`config.mk`:
```
export PLATFORM = ihp-sg13g2
export DESIGN_NAME = pc_sequencer
export DESIGN_NICKNAME = d
export VERILOG_FILES = /design/src/rtl/pc_seq_pkg.sv /design/src/rtl/go_edge_sync.sv /design/src/rtl/pc_sequencer.sv
export SDC_FILE = /design/constraint.sdc
export NUM_CORES = 1
export LEC_CHECK = 0
export ABC_AREA = 1
export BUFFER_PORTS_ARGS = -buffer_cell sg13g2_buf_2
export CORE_MARGIN = 20
export CORE_UTILIZATION = 55
export DETAILED_ROUTE_END_ITERATION = 10
export GPL_TIMING_DRIVEN = 0
export PLACE_DENSITY = 0.85
export SYNTH_ARGS = -nofsm -noshare
export SYNTH_HDL_FRONTEND = slang
export SYNTH_HIERARCHICAL = 1
export SYNTH_SLANG_ARGS = --single-unit
```
`constraint.sdc`:
```
create_clock -name clk -period 6 [get_ports clk]
set_input_delay 0.9 -clock clk [delete_from_list [all_inputs] [get_ports clk]]
set_output_delay 0.9 -clock clk [all_outputs]
set_load 0.01 [all_outputs]
```
`src/rtl/pc_seq_pkg.sv`:
```
// Shared types and constants for the MIPS program-counter sequencer.
package pc_seq_pkg;
  typedef enum logic {RUN, PAUSED} state_t;
  typedef enum logic [1:0] {SEQ, BR, J, JR} npc_sel_t;
  localparam logic [31:0] DEF_CONT_CODE = 32'h0000_0022;
endpackage

```
`src/rtl/go_edge_sync.sv`:
```
// Brings the asynchronous go button into the clk domain and flags each rising edge once.
module go_edge_sync (
  input  logic clk,
  input  logic rst,
  input  logic go,
  output logic go_rise
);
  logic g1, g2, g3;

  always_ff @(posedge clk) begin
    if (rst) begin
      g1 <= 1'b0;
      g2 <= 1'b0;
      g3 <= 1'b0;
    end else begin
      g1 <= go;
      g2 <= g1;
      g3 <= g2;
    end
  end

  // g1 may be metastable; edge detect only looks at the settled pair
  assign go_rise = g2 & ~g3;
endmodule

```
`src/rtl/pc_sequencer.sv`:
```
// PC register, next-PC selection, syscall pause/resume on go, and performance counters.
module pc_sequencer
  import pc_seq_pkg::*;
#(
  parameter int                ADDR_W    = 32,
  parameter logic [ADDR_W-1:0] RESET_PC  = '0,
  parameter logic [31:0]       CONT_CODE = DEF_CONT_CODE,
  parameter int                CNT_W     = 32
) (
  input  logic              clk,
  input  logic              rst,
  input  logic              stall,
  input  logic              syscall,
  input  logic [31:0]       sys_code,
  input  logic              go,
  input  logic              branch_taken,
  input  logic              jump,
  input  logic              jr,
  input  logic [25:0]       instr_index,
  input  logic [31:0]       branch_off,
  input  logic [ADDR_W-1:0] jr_target,
  output logic [ADDR_W-1:0] pc,
  output logic [ADDR_W-1:0] pc_plus4,
  output logic              pc_en,
  output logic              paused,
  output logic [CNT_W-1:0]  cycle_cnt,
  output logic [CNT_W-1:0]  instr_cnt,
  output logic [CNT_W-1:0]  xfer_cnt
);
  state_t            state, state_nxt;
  npc_sel_t          sel;
  logic              go_rise, pend_go, halt_req;
  logic [ADDR_W-1:0] pc_nxt, j_target;

  go_edge_sync u_go_sync (
    .clk     (clk),
    .rst     (rst),
    .go      (go),
    .go_rise (go_rise)
  );

  assign pc_plus4 = pc + ADDR_W'(4);
  assign halt_req = syscall & (sys_code != CONT_CODE);
  assign paused   = (state == PAUSED);

  // Jump keeps the upper PC region only when the PC is wide enough to have one
  if (ADDR_W > 28) begin : g_jhi
    assign j_target = {pc_plus4[ADDR_W-1:28], instr_index, 2'b00};
  end else begin : g_jlo
    assign j_target = ADDR_W'({instr_index, 2'b00});
  end

  always_ff @(posedge clk) begin
    if (rst) state <= RUN;
    else     state <= state_nxt;
  end

  always_comb begin
    state_nxt = state;
    pc_en     = 1'b0;
    sel       = SEQ;
    case (state)
      RUN: begin
        pc_en = ~stall & ~halt_req;
        if (~stall & halt_req) state_nxt = PAUSED;
        if (jr)                sel = JR;
        else if (jump)         sel = J;
        else if (branch_taken) sel = BR;
      end
      PAUSED: begin
        // resume is always sequential, so sel stays SEQ
        pc_en = ~stall & (go_rise | pend_go);
        if (pc_en) state_nxt = RUN;
      end
      default: state_nxt = RUN;
    endcase
    if (rst) pc_en = 1'b0;
  end

  always_comb begin
    case (sel)
      JR:      pc_nxt = jr_target;
      J:       pc_nxt = j_target;
      BR:      pc_nxt = pc_plus4 + branch_off[ADDR_W-1:0];
      default: pc_nxt = pc_plus4;
    endcase
  end

  always_ff @(posedge clk) begin
    if (rst) begin
      pc        <= RESET_PC;
      pend_go   <= 1'b0;
      cycle_cnt <= '0;
      instr_cnt <= '0;
      xfer_cnt  <= '0;
    end else begin
      if (pc_en) pc <= pc_nxt;
      // a go edge that lands while stalled in PAUSED is held until the stall drops
      if (pc_en)                                 pend_go <= 1'b0;
      else if (state == PAUSED && stall && go_rise) pend_go <= 1'b1;
      if (state == RUN)           cycle_cnt <= cycle_cnt + 1'b1;
      if (pc_en)                  instr_cnt <= instr_cnt + 1'b1;
      if (pc_en && sel != SEQ)    xfer_cnt  <= xfer_cnt + 1'b1;
    end
  end
endmodule

```
# Yosys cells after proc, flatten, opt, wreduce, memory -nomap -nowiden
# Cells that the tools add are included.
[op_classes] n_addsub=5 eq_ne=4 mux=10 n_bitwise=10 reduce_logical=5
[op_table] op="$add 32x1->32 const B" n=3
[op_table] op="$pmux 32 s3" n=1
[op_table] op="$add 32x3->32 const B" n=1
[op_table] op="$add 32x32->32" n=1
[op_table] op="$ne 32x6->1 const B" n=1
[op_table] op="$mux 2" n=3
[op_table] op="$and 1x1->1" n=5
[op_table] op="$eq 2x2->1 const B" n=2
[op_table] op="$mux 1" n=4
[op_table] op="$not 1->1" n=4
[op_table] op="$pmux 1 s2" n=2
[op_table] op="$logic_and 1x1->1" n=3
[op_table] op="$eq 2x1->1 const B" n=1
[op_table] op="$reduce_bool 2->1" n=1
[op_table] op="$reduce_or 2->1" n=1
[op_table] op="$or 1x1->1" n=1
[totals] ff_bits=133 input_bits=130 word_cells=43

# Depth between registers and ports, before layout
# Gate-level depths: netlist of run 1.
[logic_depth] ltp_word=7 depth_mapped=52 mapped_depth_nobuf=51

# By module
# Netlist of run 1, hierarchy kept.
[modules_own_cells] module="pc_sequencer" n_inst=1 cells_per_inst=1127 area_each_um2=14683.0
[modules_own_cells] module="go_edge_sync" n_inst=1 cells_per_inst=11 area_each_um2=223.2

# Worst setup path before layout of run 1
# No wires, ideal clock.
[synth_path] kind="input port to flip-flop" from="input sys_code[26]" to="register instr_cnt[31]" arrival_time_ns=3.395 required_time_ns=5.877 setup_slack_ns=2.482 stages=42 path_buffers=0 cell_sequence="nor4_1 > nand4_1 > o21ai_1 > nand2_2 > inv_2 > nand3_1 > nor2b_1 > nand3_1 > inv_1 > nand2_1 > inv_1 > nand2_1 > inv_1 > nand2_1 > inv_1 > nand2_1 > inv_1 > nand2_1 > (+6 left out) > inv_2 > nand2_1 > inv_1 > nand2_1 > inv_2 > nand2_1 > inv_1 > nand2_1 > inv_2 > nand2_1 > inv_1 > nand2_1 > inv_2 > nand2_1 > inv_1 > nand2_1 > o21ai_1 > a21oi_1"
[synth_between] elab_chain_len=6
[synth_lines] item="from (decl)" line="pc_sequencer.sv:14" source="input logic [31:0] sys_code,"
[synth_lines] item="$ne 32x6->1" line="pc_sequencer.sv:43" source="assign halt_req = syscall & (sys_code != CONT_CODE);"
[synth_lines] item="$and 1x1->1" line="pc_sequencer.sv:43"
[synth_lines] item="$not 1->1" line="pc_sequencer.sv:64" source="pc_en = ~stall & ~halt_req;"
[synth_lines] item="$and 1x1->1" line="pc_sequencer.sv:64"
[synth_lines] item="$pmux 1 s2" line="pc_sequencer.sv:62" source="case (state)"
[synth_lines] item="$mux 1" line="pc_sequencer.sv:77" source="if (rst) pc_en = 1'b0;"
[synth_lines] item="to (signal assigned)" line="pc_sequencer.sv:102" source="if (pc_en) instr_cnt <= instr_cnt + 1'b1;"
[synth_lines] item="to (decl)" line="pc_sequencer.sv:27" source="output logic [CNT_W-1:0] instr_cnt,"
# Every way passes these cells.
# A chain may end at the register's enable or synchronous reset.

# Worst setup path after layout of run 1
[layout_path] from="register pc[2]" to="output pc_plus4[31]"
[layout_between] elab_chain_len=1
[layout_lines] item="from (decl)" line="pc_sequencer.sv:22" source="output logic [ADDR_W-1:0] pc,"
[layout_lines] item="from (signal assigned)" line="pc_sequencer.sv:97" source="if (pc_en) pc <= pc_nxt;"
[layout_lines] item="$add 32x3->32" line="pc_sequencer.sv:42" source="assign pc_plus4 = pc + ADDR_W'(4);"
[layout_lines] item="to (decl)" line="pc_sequencer.sv:23" source="output logic [ADDR_W-1:0] pc_plus4,"
# Every way passes these cells.

==> results.json, run 1 <==
{
  "status": "complete, but fails checks",
  "violations": "fanout limit",
  "final_critical_path_setup_slack_ns": 1.68,
  "final_cell_mix": "buf_2, nor2_1, nand2_1",
  "vdd_drop_max_uv": 3660,
  "holdPathStages": 2,
  "metal2_usage_pct": 31.8,
  "finalCritPeriodShare_pct": 72.1,
  "first_pass_iters": 5,
  "critPathKind": "reg -> out",
  "period_minus_slack_ns": 4.32,
  "coreArea_um2": 26100,
  "postCtsSetupBuffers": 0,
  "rows": 42,
  "start_util_pct": 57.2,
  "grt-ovfl-total": 0,
  "num_antenna_cells": 0,
  "num_vias": 8811,
  "viasPerCell": 5.37,
  "cts.sink_count": 133,
  "end_kind": "output pin",
  "fmax_ghz": 0.231,
  "hold_class": "reg -> reg",
  "cts_buffers": 49,
  "netlist_area_um2": 14900,
  "preCtsSetupSlack_ns": 1.67,
  "clkTransAtPathRegs_ns": 0.03,
  "cts-root-buf": "buf_8",
  "io_buffers": 291,
  "area_growth_pct": 35.6,
  "die_h_um": 205,
  "wl_metal2_um": 20600,
  "synthCells": 1138,
  "synthTopCellsByArea": "dfrbpq_1, nor2_1, nand2_1",
  "wl_per_cell_um": 24.0,
  "grt_max_degree": 17,
  "setup_tns_ns": 0,
  "grt_antenna_before_repair": 0,
  "synth_top_cell_by_area": "dfrbpq_1",
  "ant_nets": 0,
  "critPathMaxStageDelay_ns": 0.23,
  "io_pins": 292,
  "dp_cells": 1586,
  "fill_cells": 1149,
  "arrival_ns": 3.42,
  "gp_congestion": 0.604,
  "grt_busiest_layer": "Metal2",
  "grt_pass1_vias": 8697,
  "ys_seq_area_share_pct": 43.7,
  "remaining_drc_errors": 0,
  "die_w_um": 205,
  "fin_cells": 1640,
  "syn_area_per_cell_um2": 13.1,
  "cts_tree": "done",
  "p_per_area_nw_per_um2": 128,
  "yosys_warnings": 4,
  "wl_metal3_um": 16500,
  "worstSetupStartpointType": "flip-flop",
  "drv_cap": 0,
  "worstPathMaxFanout": 6,
  "final_common_cell": "buf_2",
  "insertion_delay_ns": 0.37,
  "wl_metal4_um": 2280,
  "finalHoldViolations": 0,
  "worstPathRequired_ns": 5.10,
  "cts_resized": 0,
  "slowest_stage": "nand4_1",
  "detailed_place_hpwl_um": 31900,
  "die-area_um2": 41900,
  "crit_path_frequent_cell": "nor2_2",
  "grt_pass1_wl_um": 58700,
  "tap_cells": 0,
  "synthFlopType": "dfrbpq_1",
  "max-slew-margin-rel_pct": 89.7,
  "fin_skew_ns": 0.00798,
  "tightestPinTransition_ns": 0.257,
  "h-tree-depth": 5,
  "drv_fanout": 1,
  "drv_slew": 0,
  "cts_buffer_depth": 3,
  "synth_top_cell_area_share_pct": 43.7,
  "rsz0062_at_grt": "false",
  "initialDrtViolationCount": 476,
  "synth_cell_types": 33,
  "wirelength_um": 39400,
  "metal4_usage_pct": 0.358,
  "p_leak_uw": 0.504,
  "synth-seq-cells": 133,
  "grt_use_metal3_pct": 18.5,
  "nNetsFinal": 1767,
  "drive_above_1_share_pct": 26.2,
  "setup_violations": 0,
  "r2r_cells": 34,
  "cts_hold_buffers": 0,
  "grt_use_total_pct": 12.3
}
-- per-layer routing --
layer	up-vias	share of wire (%)
Metal5	-	0.14
Metal4	6	5.8
Metal3	286	42
Metal2	3907	52
Metal1	4612	-
-- worst paths after layout --
kind | start | endpoint | slack, ns
setup / recovery | pc[2]$_SDFFE_PP0P_ | pc_plus4[31] | 1.68
hold / removal | u_go_sync/g1$_SDFF_PP0_ | u_go_sync/g2$_SDFF_PP0_ | 0.25
setup reg to reg | pc[2]$_SDFFE_PP0P_ | pc[31]$_SDFFE_PP0P_ | 2.37
hold reg to reg | u_go_sync/g1$_SDFF_PP0_ | u_go_sync/g2$_SDFF_PP0_ | 0.25
-- cell usage after synthesis, types with 2 or more instances --
cell type and count:
nor2_1 174, buf_1 26, nand3b_1 3, nor3_1 90
tiehi 2, xnor2_1 29, inv_4 2, a21o_1 10
nor2b_1 34, nand3_1 33, nand2_1 162, a21oi_1 36
nor3_2 2, nor4_1 11, dfrbpq_1 133, inv_2 29
inv_1 152, and3_1 2, nor2_2 17, and2_1 5
xor2_1 6, buf_8 3, nand2_2 26, nand4_1 7
a22oi_1 24, nand2b_1 16, buf_2 2, o21ai_1 86
nor2b_2 5, a221oi_1 7, buf_4 2
-- cell type report --
| class | instances | area (µm²) | area share (%) |
|---|---|---|---|
| Buffer | 33 | 307 | 1.52 |
| Multi-Input combinational cell | 787 | 7010 | 34.7 |
| Clock buffer | 49 | 1500 | 7.44 |
| Tie cell | 133 | 965 | 4.77 |
| Inverter | 183 | 1060 | 5.24 |
| Sequential cell | 133 | 6520 | 32.2 |
| Clock inverter | 5 | 27.2 | 0.135 |
| Timing Repair Buffer | 317 | 2830 | 14.0 |
-- per-stage QoR --
stage / cell area (µm²) / util (%) / hold WS, ns / total power, µW
finish: 20200 / 77.6 / 0.255 / 2580
global route: 20200 / 77.6 / 0.259 / 2670
CTS: 20200 / 77.6 / 0.254 / 2590
detailed placement: 18700 / 71.7 / 0.247 / 1460
global placement: 18500 / 71.0 / 0.241 / 1450
floorplan: 15900 / - / 0.240 / 1370
-- state kept, by name (all words and copies together), names as in the netlist --
signal,cells
u_go_sync/g1,1
cycle_cnt,32
pc,32
u_go_sync/g2,1
instr_cnt,32
u_go_sync/g3,1
pend_go,1
paused,1
xfer_cnt,32
-- logic make-up (layout without fill, tap and decap cells) --
group,Yosys count,in the layout,synth area share (%)
AO/OA/AOI/OAI,163,163,10.7
XOR/XNOR,35,35,3.41
buffers and inverters,216,587,9.17
flip-flops,133,133,43.7
other,2,133,0.0974
AND/OR/NAND/NOR,589,589,32.9
-- critical path, delay by kind of cell, from the launching register on --
family                    cells  cell delay (ns)
xor gates and xnor gates      1             0.15
and+or+nand+nor              22             2.37
DFF                           1             0.22
buffers and inverters         3             0.31
-- power breakdown --
group	total [µW]	switching, µW	internal, µW
sequential	1230	9.63	1220
combinational	224	135	88.3
clock	1130	333	792
total	2580	478	2100
Note: power is estimated with default switching activity, not from simulation.
==> inputs of run 2 (changes only) <==
ABC_AREA = 0   (was 1)
CORE_UTILIZATION = 50   (was 55)
PLACE_DENSITY = 0.79   (was 0.85)
clock period = 3.7 ns   (was 6 ns; I/O delays follow)
==> run 2 against run 1 <==
  * The flow still finishes with violations (fanout limit)
  * Design area is 14% higher
  * Highest routed layer unchanged
  * Register-to-register slack worse by 2.2 ns
  * Hold slack better by 0.0042 ns
==> results.json, run 2 <==
{
  "status": "complete, but fails checks",
  "violations": "fanout limit",
  "worstPathMaxFanout": 8,
  "cts_hold_buffers": 0,
  "cts_buffer_depth": 3,
  "cp_cell_sequence": "buf_1 -> buf_2 -> nand4_1 -> buf_2 -> nor3_2 -> buf_8 -> nand4_1 -> buf_2 -> xnor2_1 -> inv_1 -> a221oi_1 -> nor2_1 -> or4_1 -> buf_1 -> nand4_1 -> nand3_1 -> a221oi_1 -> nor3_2 -> o21ai_1 -> a21oi_1 -> o21ai_1 -> xnor2_1 -> nand2_1 -> a221oi_1",
  "final_area_um2": 23100,
  "power.switching_uw": 905,
  "place_area_um2": 21300,
  "tightestPinTransition_ns": 0.320,
  "final_cell_mix": "buf_2, nor2_1, buf_1",
  "grt_pass1_wl_um": 74800,
  "area_growth_pct": 32.5,
  "critPathMaxStageDelay_ns": 0.26,
  "yosys_warnings": 4,
  "final_common_cell": "buf_2",
  "coreArea_um2": 33800,
  "finalHoldViolations": 0,
  "num_vias": 10558,
  "max-slew-margin-rel_pct": 87.2,
  "drv_cap": 0,
  "remaining_drc_errors": 0,
  "wl_metal4_um": 3180,
  "wl_metal2_um": 26000,
  "p_leak_uw": 0.797,
  "tap_cells": 0,
  "synthFlopType": "dfrbpq_1",
  "period_minus_slack_ns": 3.58,
  "synthCells": 1243,
  "io_buffers": 282,
  "grt_use_total_pct": 12.7,
  "first_pass_iters": 5,
  "finalCritPeriodShare_pct": 96.7,
  "fmax_ghz": 0.280,
  "synth_cell_types": 35,
  "viasPerCell": 5.92,
  "cts_tree": "done",
  "grt-ovfl-total": 0,
  "synth_commonest_cells": "nor2_1, dfrbpq_1, xnor2_1",
  "detailed_place_hpwl_um": 41600,
  "h-tree-depth": 5,
  "cts.sink_count": 133,
  "num_antenna_cells": 0,
  "setup_violations": 0,
  "syn_area_per_cell_um2": 14.0,
  "worstSetupStartpointType": "flip-flop",
  "die-area_um2": 51400,
  "slowest_stage": "dfrbpq_1",
  "post-route-util_pct": 68.3,
  "cts-root-buf": "buf_8",
  "end_kind": "flip-flop",
  "wirelength_um": 51100,
  "synth-seq-cells": 133,
  "netlist_area_um2": 17400,
  "swShare_pct": 20.6,
  "p_int_uw": 3480,
  "io_pins": 292,
  "clkTransAtPathRegs_ns": 0.03,
  "rows": 48,
  "grt_antenna_before_repair": 0,
  "wl_per_cell_um": 28.7,
  "initialDrtViolationCount": 716,
  "fill_cells": 1728,
  "critPathKind": "reg -> reg",
  "gp_congestion": 0.593,
  "insertion_delay_ns": 0.38,
  "clkPwrFrac_pct": 41.8,
  "grt_max_degree": 17,
  "p_seq_share_pct": 45.8,
  "vdd_drop_max_uv": 3230,
  "wl_metal3_um": 21900,
  "drv_fanout": 1,
  "synthTopCellsByArea": "dfrbpq_1, xnor2_1, nor2_1",
  "combPwrFrac_pct": 12.4,
  "start_util_pct": 51.6,
  "ys_seq_area_share_pct": 37.4,
  "synth_top_cell_by_area": "dfrbpq_1",
  "worstPathRequired_ns": 3.93,
  "arrival_ns": 3.81,
  "fin_skew_ns": 0.0206,
  "hold_class": "reg -> reg",
  "ant_nets": 0,
  "die_w_um": 227,
  "drv_slew": 0,
  "cts_buffers": 49,
  "yosysMostFrequentCell": "nor2_1",
  "die_h_um": 227,
  "p_per_area_nw_per_um2": 190,
  "nNetsFinal": 1909,
  "synth_top_cell_area_share_pct": 37.4,
  "drive_above_1_share_pct": 20.9,
  "grt_pass1_vias": 10241
}
## run 2: cell types whose count changed after synthesis, sizes merged, moves of 23 or more
cell	before	now
a21oi	36	75
a221oi	7	60
and2	5	43
buf	33	97
inv	183	65
nand2	188	91
nand3	33	57
nand4	7	30
nor2b	39	14
nor3	92	35
o21ai	86	63
xnor2	29	107
xor2	6	57
## run 2: worst paths after layout
path	startpoint	endpoint	slack [ns]	depth (start not counted)
max	pc[3]$_SDFFE_PP0P_	pc[31]$_SDFFE_PP0P_	0.12	24
min	u_go_sync/g1$_SDFF_PP0_	u_go_sync/g2$_SDFF_PP0_	0.26	1
max reg2reg	pc[3]$_SDFFE_PP0P_	pc[31]$_SDFFE_PP0P_	0.12	24
min reg2reg	u_go_sync/g1$_SDFF_PP0_	u_go_sync/g2$_SDFF_PP0_	0.26	1
## run 2: timing repair
action                                  4_1_cts  5_1_grt
pin swaps                                     3       18
endpoints found under the setup margin       19       21
gates resized for setup                       4       12
cloned                                        0        0
setup buffers                                 4       18
## run 2: cell type report
type,count,area [µm²],area share (%)
flip-flops and latches,133,6520,28.2
tie cells,133,965,4.18
clock inverters,5,27.2,0.118
clock buffers,49,1500,6.51
repair buffers,356,3130,13.5
plain buffers,95,722,3.13
multi-input cells,946,9880,42.8
inverters,65,354,1.53
## run 2: layer usage
metal	track usage, %	vias to the layer above	share of wire (%)
Metal1	-	5337	-
Metal2	32.2	4776	51
Metal3	19.5	441	43
Metal4	0.812	4	6.2
Metal5	0	-	0.070
## run 2: cells by family after synthesis
family	count (synthesis)	synth area share, %
AOI/OAI and AO/OA	251	15.7
DFF	133	37.4
other	2	0.0833
buffers and inverters	162	6.25
and+or+nand+nor	528	26.6
xor gates and xnor gates	164	13.7
muxes	3	0.312
## run 2: per-stage QoR
step           instances  power [µW]  setup WS, ns  hold slack, ns  setup TNS (ns)
2_1_floorplan       1374        2330         0.169           0.243               0
3_3_place_gp        1656        2520        -0.422           0.248           -3.89
3_5_place_dp        1708        2550        -0.637           0.249           -7.31
4_1_cts             1766        4390       -0.0543           0.278         -0.0543
5_1_grt             1782        4530       -0.0267           0.284         -0.0272
6_report            1782        4390         0.122           0.259               0
## run 2: power by group through the flow
stage	sequential, µW	combinational [µW]	clock [µW]
after floorplan	2030	304	0
after global placement	2020	496	0
after detailed placement	2030	525	0
after CTS	2010	529	1850
after global routing	2010	591	1930
final	2010	542	1840
## run 2: worst max-delay path: cells and delay by family, from the launching register on
family / cells / cell delay, ns
flip-flops: 1 / 0.26
XOR/XNOR: 2 / 0.27
AND/OR/NAND/NOR: 9 / 1.11
buffers and inverters: 7 / 0.86
AO/OA/AOI/OAI: 6 / 0.96
==> inputs of run 3 (changes only) <==
CORE_ASPECT_RATIO = 1.5   (was default)
REMOVE_ABC_BUFFERS = 1   (was default)
==> run 3 against run 2 <==
  * The flow still finishes with violations (fanout limit)
  * Clock power about the same
  * Clock skew down 0.0047 ns
  * Maximum frequency fell by 0.51%
  * First-iteration DRC count increased by 8.4%
  * Hold slack lost 0.0011 ns
  * Total power is 0.20% higher
==> results.json, run 3 (same netlist as run 2, synthesis figures left out) <==
{
  "io_pins": 292,
  "worstSetupStartpoint": "sys_code[0]",
  "cp_cell_sequence": "buf_2 -> or4_1 -> nor4_2 -> nand4_1 -> a21o_2 -> buf_8 -> nor3_2 -> nand4_1 -> buf_2 -> nor4_2 -> nand4_1 -> nor2_2 -> and4_1 -> and4_1 -> and4_1 -> and2_2 -> nand2_2 -> nor2_2 -> nand4_1 -> nor3_1 -> a21o_1",
  "cts_buffer_depth": 3,
  "area_growth_pct": 32.0,
  "fmax_ghz": 0.278,
  "status": "complete, but fails checks",
  "cts_tree": "done",
  "multi_input_area_um2": 9890,
  "worstPathMaxFanout": 5,
  "final_critical_path_setup_slack_ns": 0.104,
  "drv_slew": 0,
  "vdd_drop_max_uv": 3180,
  "grt_pass1_vias": 10028,
  "hp-start": "u_go_sync/g1$_SDFF_PP0_",
  "wirelength_um": 49000,
  "finalCritPeriodShare_pct": 97.2,
  "tightestPinTransition_ns": 0.309,
  "fill_cells": 1722,
  "first_pass_iters": 4,
  "die_h_um": 269,
  "h-tree-depth": 5,
  "setup_violations": 0,
  "period_minus_slack_ns": 3.60,
  "grt_antenna_before_repair": 0,
  "dp_cells": 1656,
  "grt_use_total_pct": 12.2,
  "start_util_pct": 51.4,
  "rows": 59,
  "slowest_stage": "and4_1",
  "critPathMaxStageDelay_ns": 0.25,
  "critPathKind": "in -> reg",
  "clkTransAtPathRegs_ns": 0.02,
  "arrival_ns": 3.85,
  "worstPathRequired_ns": 3.96,
  "p_leak_uw": 0.816,
  "cp_num_buf_inv": 3,
  "ant_nets": 0,
  "final_cell_mix": "buf_2, nor2_1, buf_1",
  "fin_cells": 1769,
  "drv_cap": 0,
  "cts_buffers": 49,
  "worstSetupStartpointType": "primary input",
  "hold_class": "reg -> reg",
  "max-slew-margin-rel_pct": 87.7,
  "coreArea_um2": 33900,
  "detailed_place_hpwl_um": 38500,
  "cts-root-buf": "buf_8",
  "num_antenna_cells": 0,
  "cp_top_family": "simple AND/OR/NAND/NOR gates",
  "setup_tns_ns": 0,
  "cts_hold_buffers": 0,
  "drive_above_1_share_pct": 21.2,
  "insertion_delay_ns": 0.37,
  "viasPerCell": 5.95,
  "io_buffers": 291,
  "preCtsSetupSlack_ns": -0.842,
  "p_per_area_nw_per_um2": 191,
  "ff_latch_area_um2": 6520,
  "tap_cells": 0,
  "die-area_um2": 51700,
  "grt_pass1_wl_um": 71800,
  "hold_ws_ns": 0.258,
  "grt_max_degree": 17,
  "drv_fanout": 1,
  "cts.sink_count": 133,
  "fin_skew_ns": 0.0160,
  "post-route-util_pct": 67.8,
  "gp_congestion": 0.598,
  "crit_path_frequent_cell": "nand4_1",
  "violations": "fanout limit",
  "end_kind": "flip-flop",
  "rr_startpoint": "pc[4]$_SDFFE_PP0P_",
  "remaining_drc_errors": 0,
  "wl_per_cell_um": 27.7,
  "finalHoldViolations": 0,
  "num_vias": 10529,
  "nNetsFinal": 1896,
  "die_w_um": 192,
  "final_common_cell": "buf_2",
  "initialDrtViolationCount": 776,
  "grt-ovfl-total": 0
}
[run 3: cell count changes in the layout (fill, tap and decap cells not counted), sizes merged]
cell and delta:
buf -13
[run 3: worst paths after layout]
kind	slack [ns]	cells after the start	end
min	0.26	1	u_go_sync/g2$_SDFF_PP0_
max reg2reg	0.21	21	pc[31]$_SDFFE_PP0P_
max	0.10	21	xfer_cnt[28]$_SDFFE_PP0P_
min reg2reg	0.26	1	u_go_sync/g2$_SDFF_PP0_
[run 3: report_power, final]
group / switching, µW / total [µW] / internal [µW]
Clock: 577 / 1860 / 1280
Combinational: 318 / 522 / 204
Sequential: 21.8 / 2010 / 1990
Total: 917 / 4400 / 3480
[run 3: stage by stage]
| stage | total power (µW) | area [µm²] |
|---|---|---|
| 2_1_floorplan | 2300 | 17600 |
| 3_3_place_gp | 2490 | 20300 |
| 3_5_place_dp | 2530 | 20900 |
| 4_1_cts | 4390 | 22700 |
| 5_1_grt | 4530 | 23000 |
| 6_report | 4400 | 23000 |
[run 3: cell type report]
class / instances / share of cell area (%)
tie: 133 / 4.20
clock buffer: 49 / 6.54
clock inverter: 5 / 0.118
inverter: 65 / 1.54
timing repair buffer: 438 / 16.3
multi-input combinational: 946 / 43.0
sequential: 133 / 28.3
[run 3: timing repair]
action | 4_1_cts | 5_1_grt
pin swaps | 5 | 21
setup endpoints to repair | 23 | 25
gates cloned | 0 | 0
gates resized for setup | 7 | 14
setup buffers | 28 | 37
[run 3: worst reg2reg max path: stages (launching register included)]
cell and delay, ns:
dfrbpq_1 0.19, buf_1 0.20, nand4_1 0.14, buf_2 0.12, nor3_2 0.20, nand4_1 0.17, buf_2 0.13, xnor2_1 0.15
inv_1 0.11, a221oi_1 0.14, nor2_1 0.10, or4_1 0.29, nand4_1 0.08, nand3_1 0.16, a221oi_1 0.22, nor3_2 0.11
o21ai_1 0.18, a21oi_1 0.16, o21ai_1 0.16, xnor2_1 0.13, nand2_1 0.07, a221oi_1 0.14
[run 3: metal layers]
metal	track usage, %	wire (µm)
Metal2	31.4	25400
Metal4	0.280	2870
Metal5	0	8
Metal3	18.5	20800
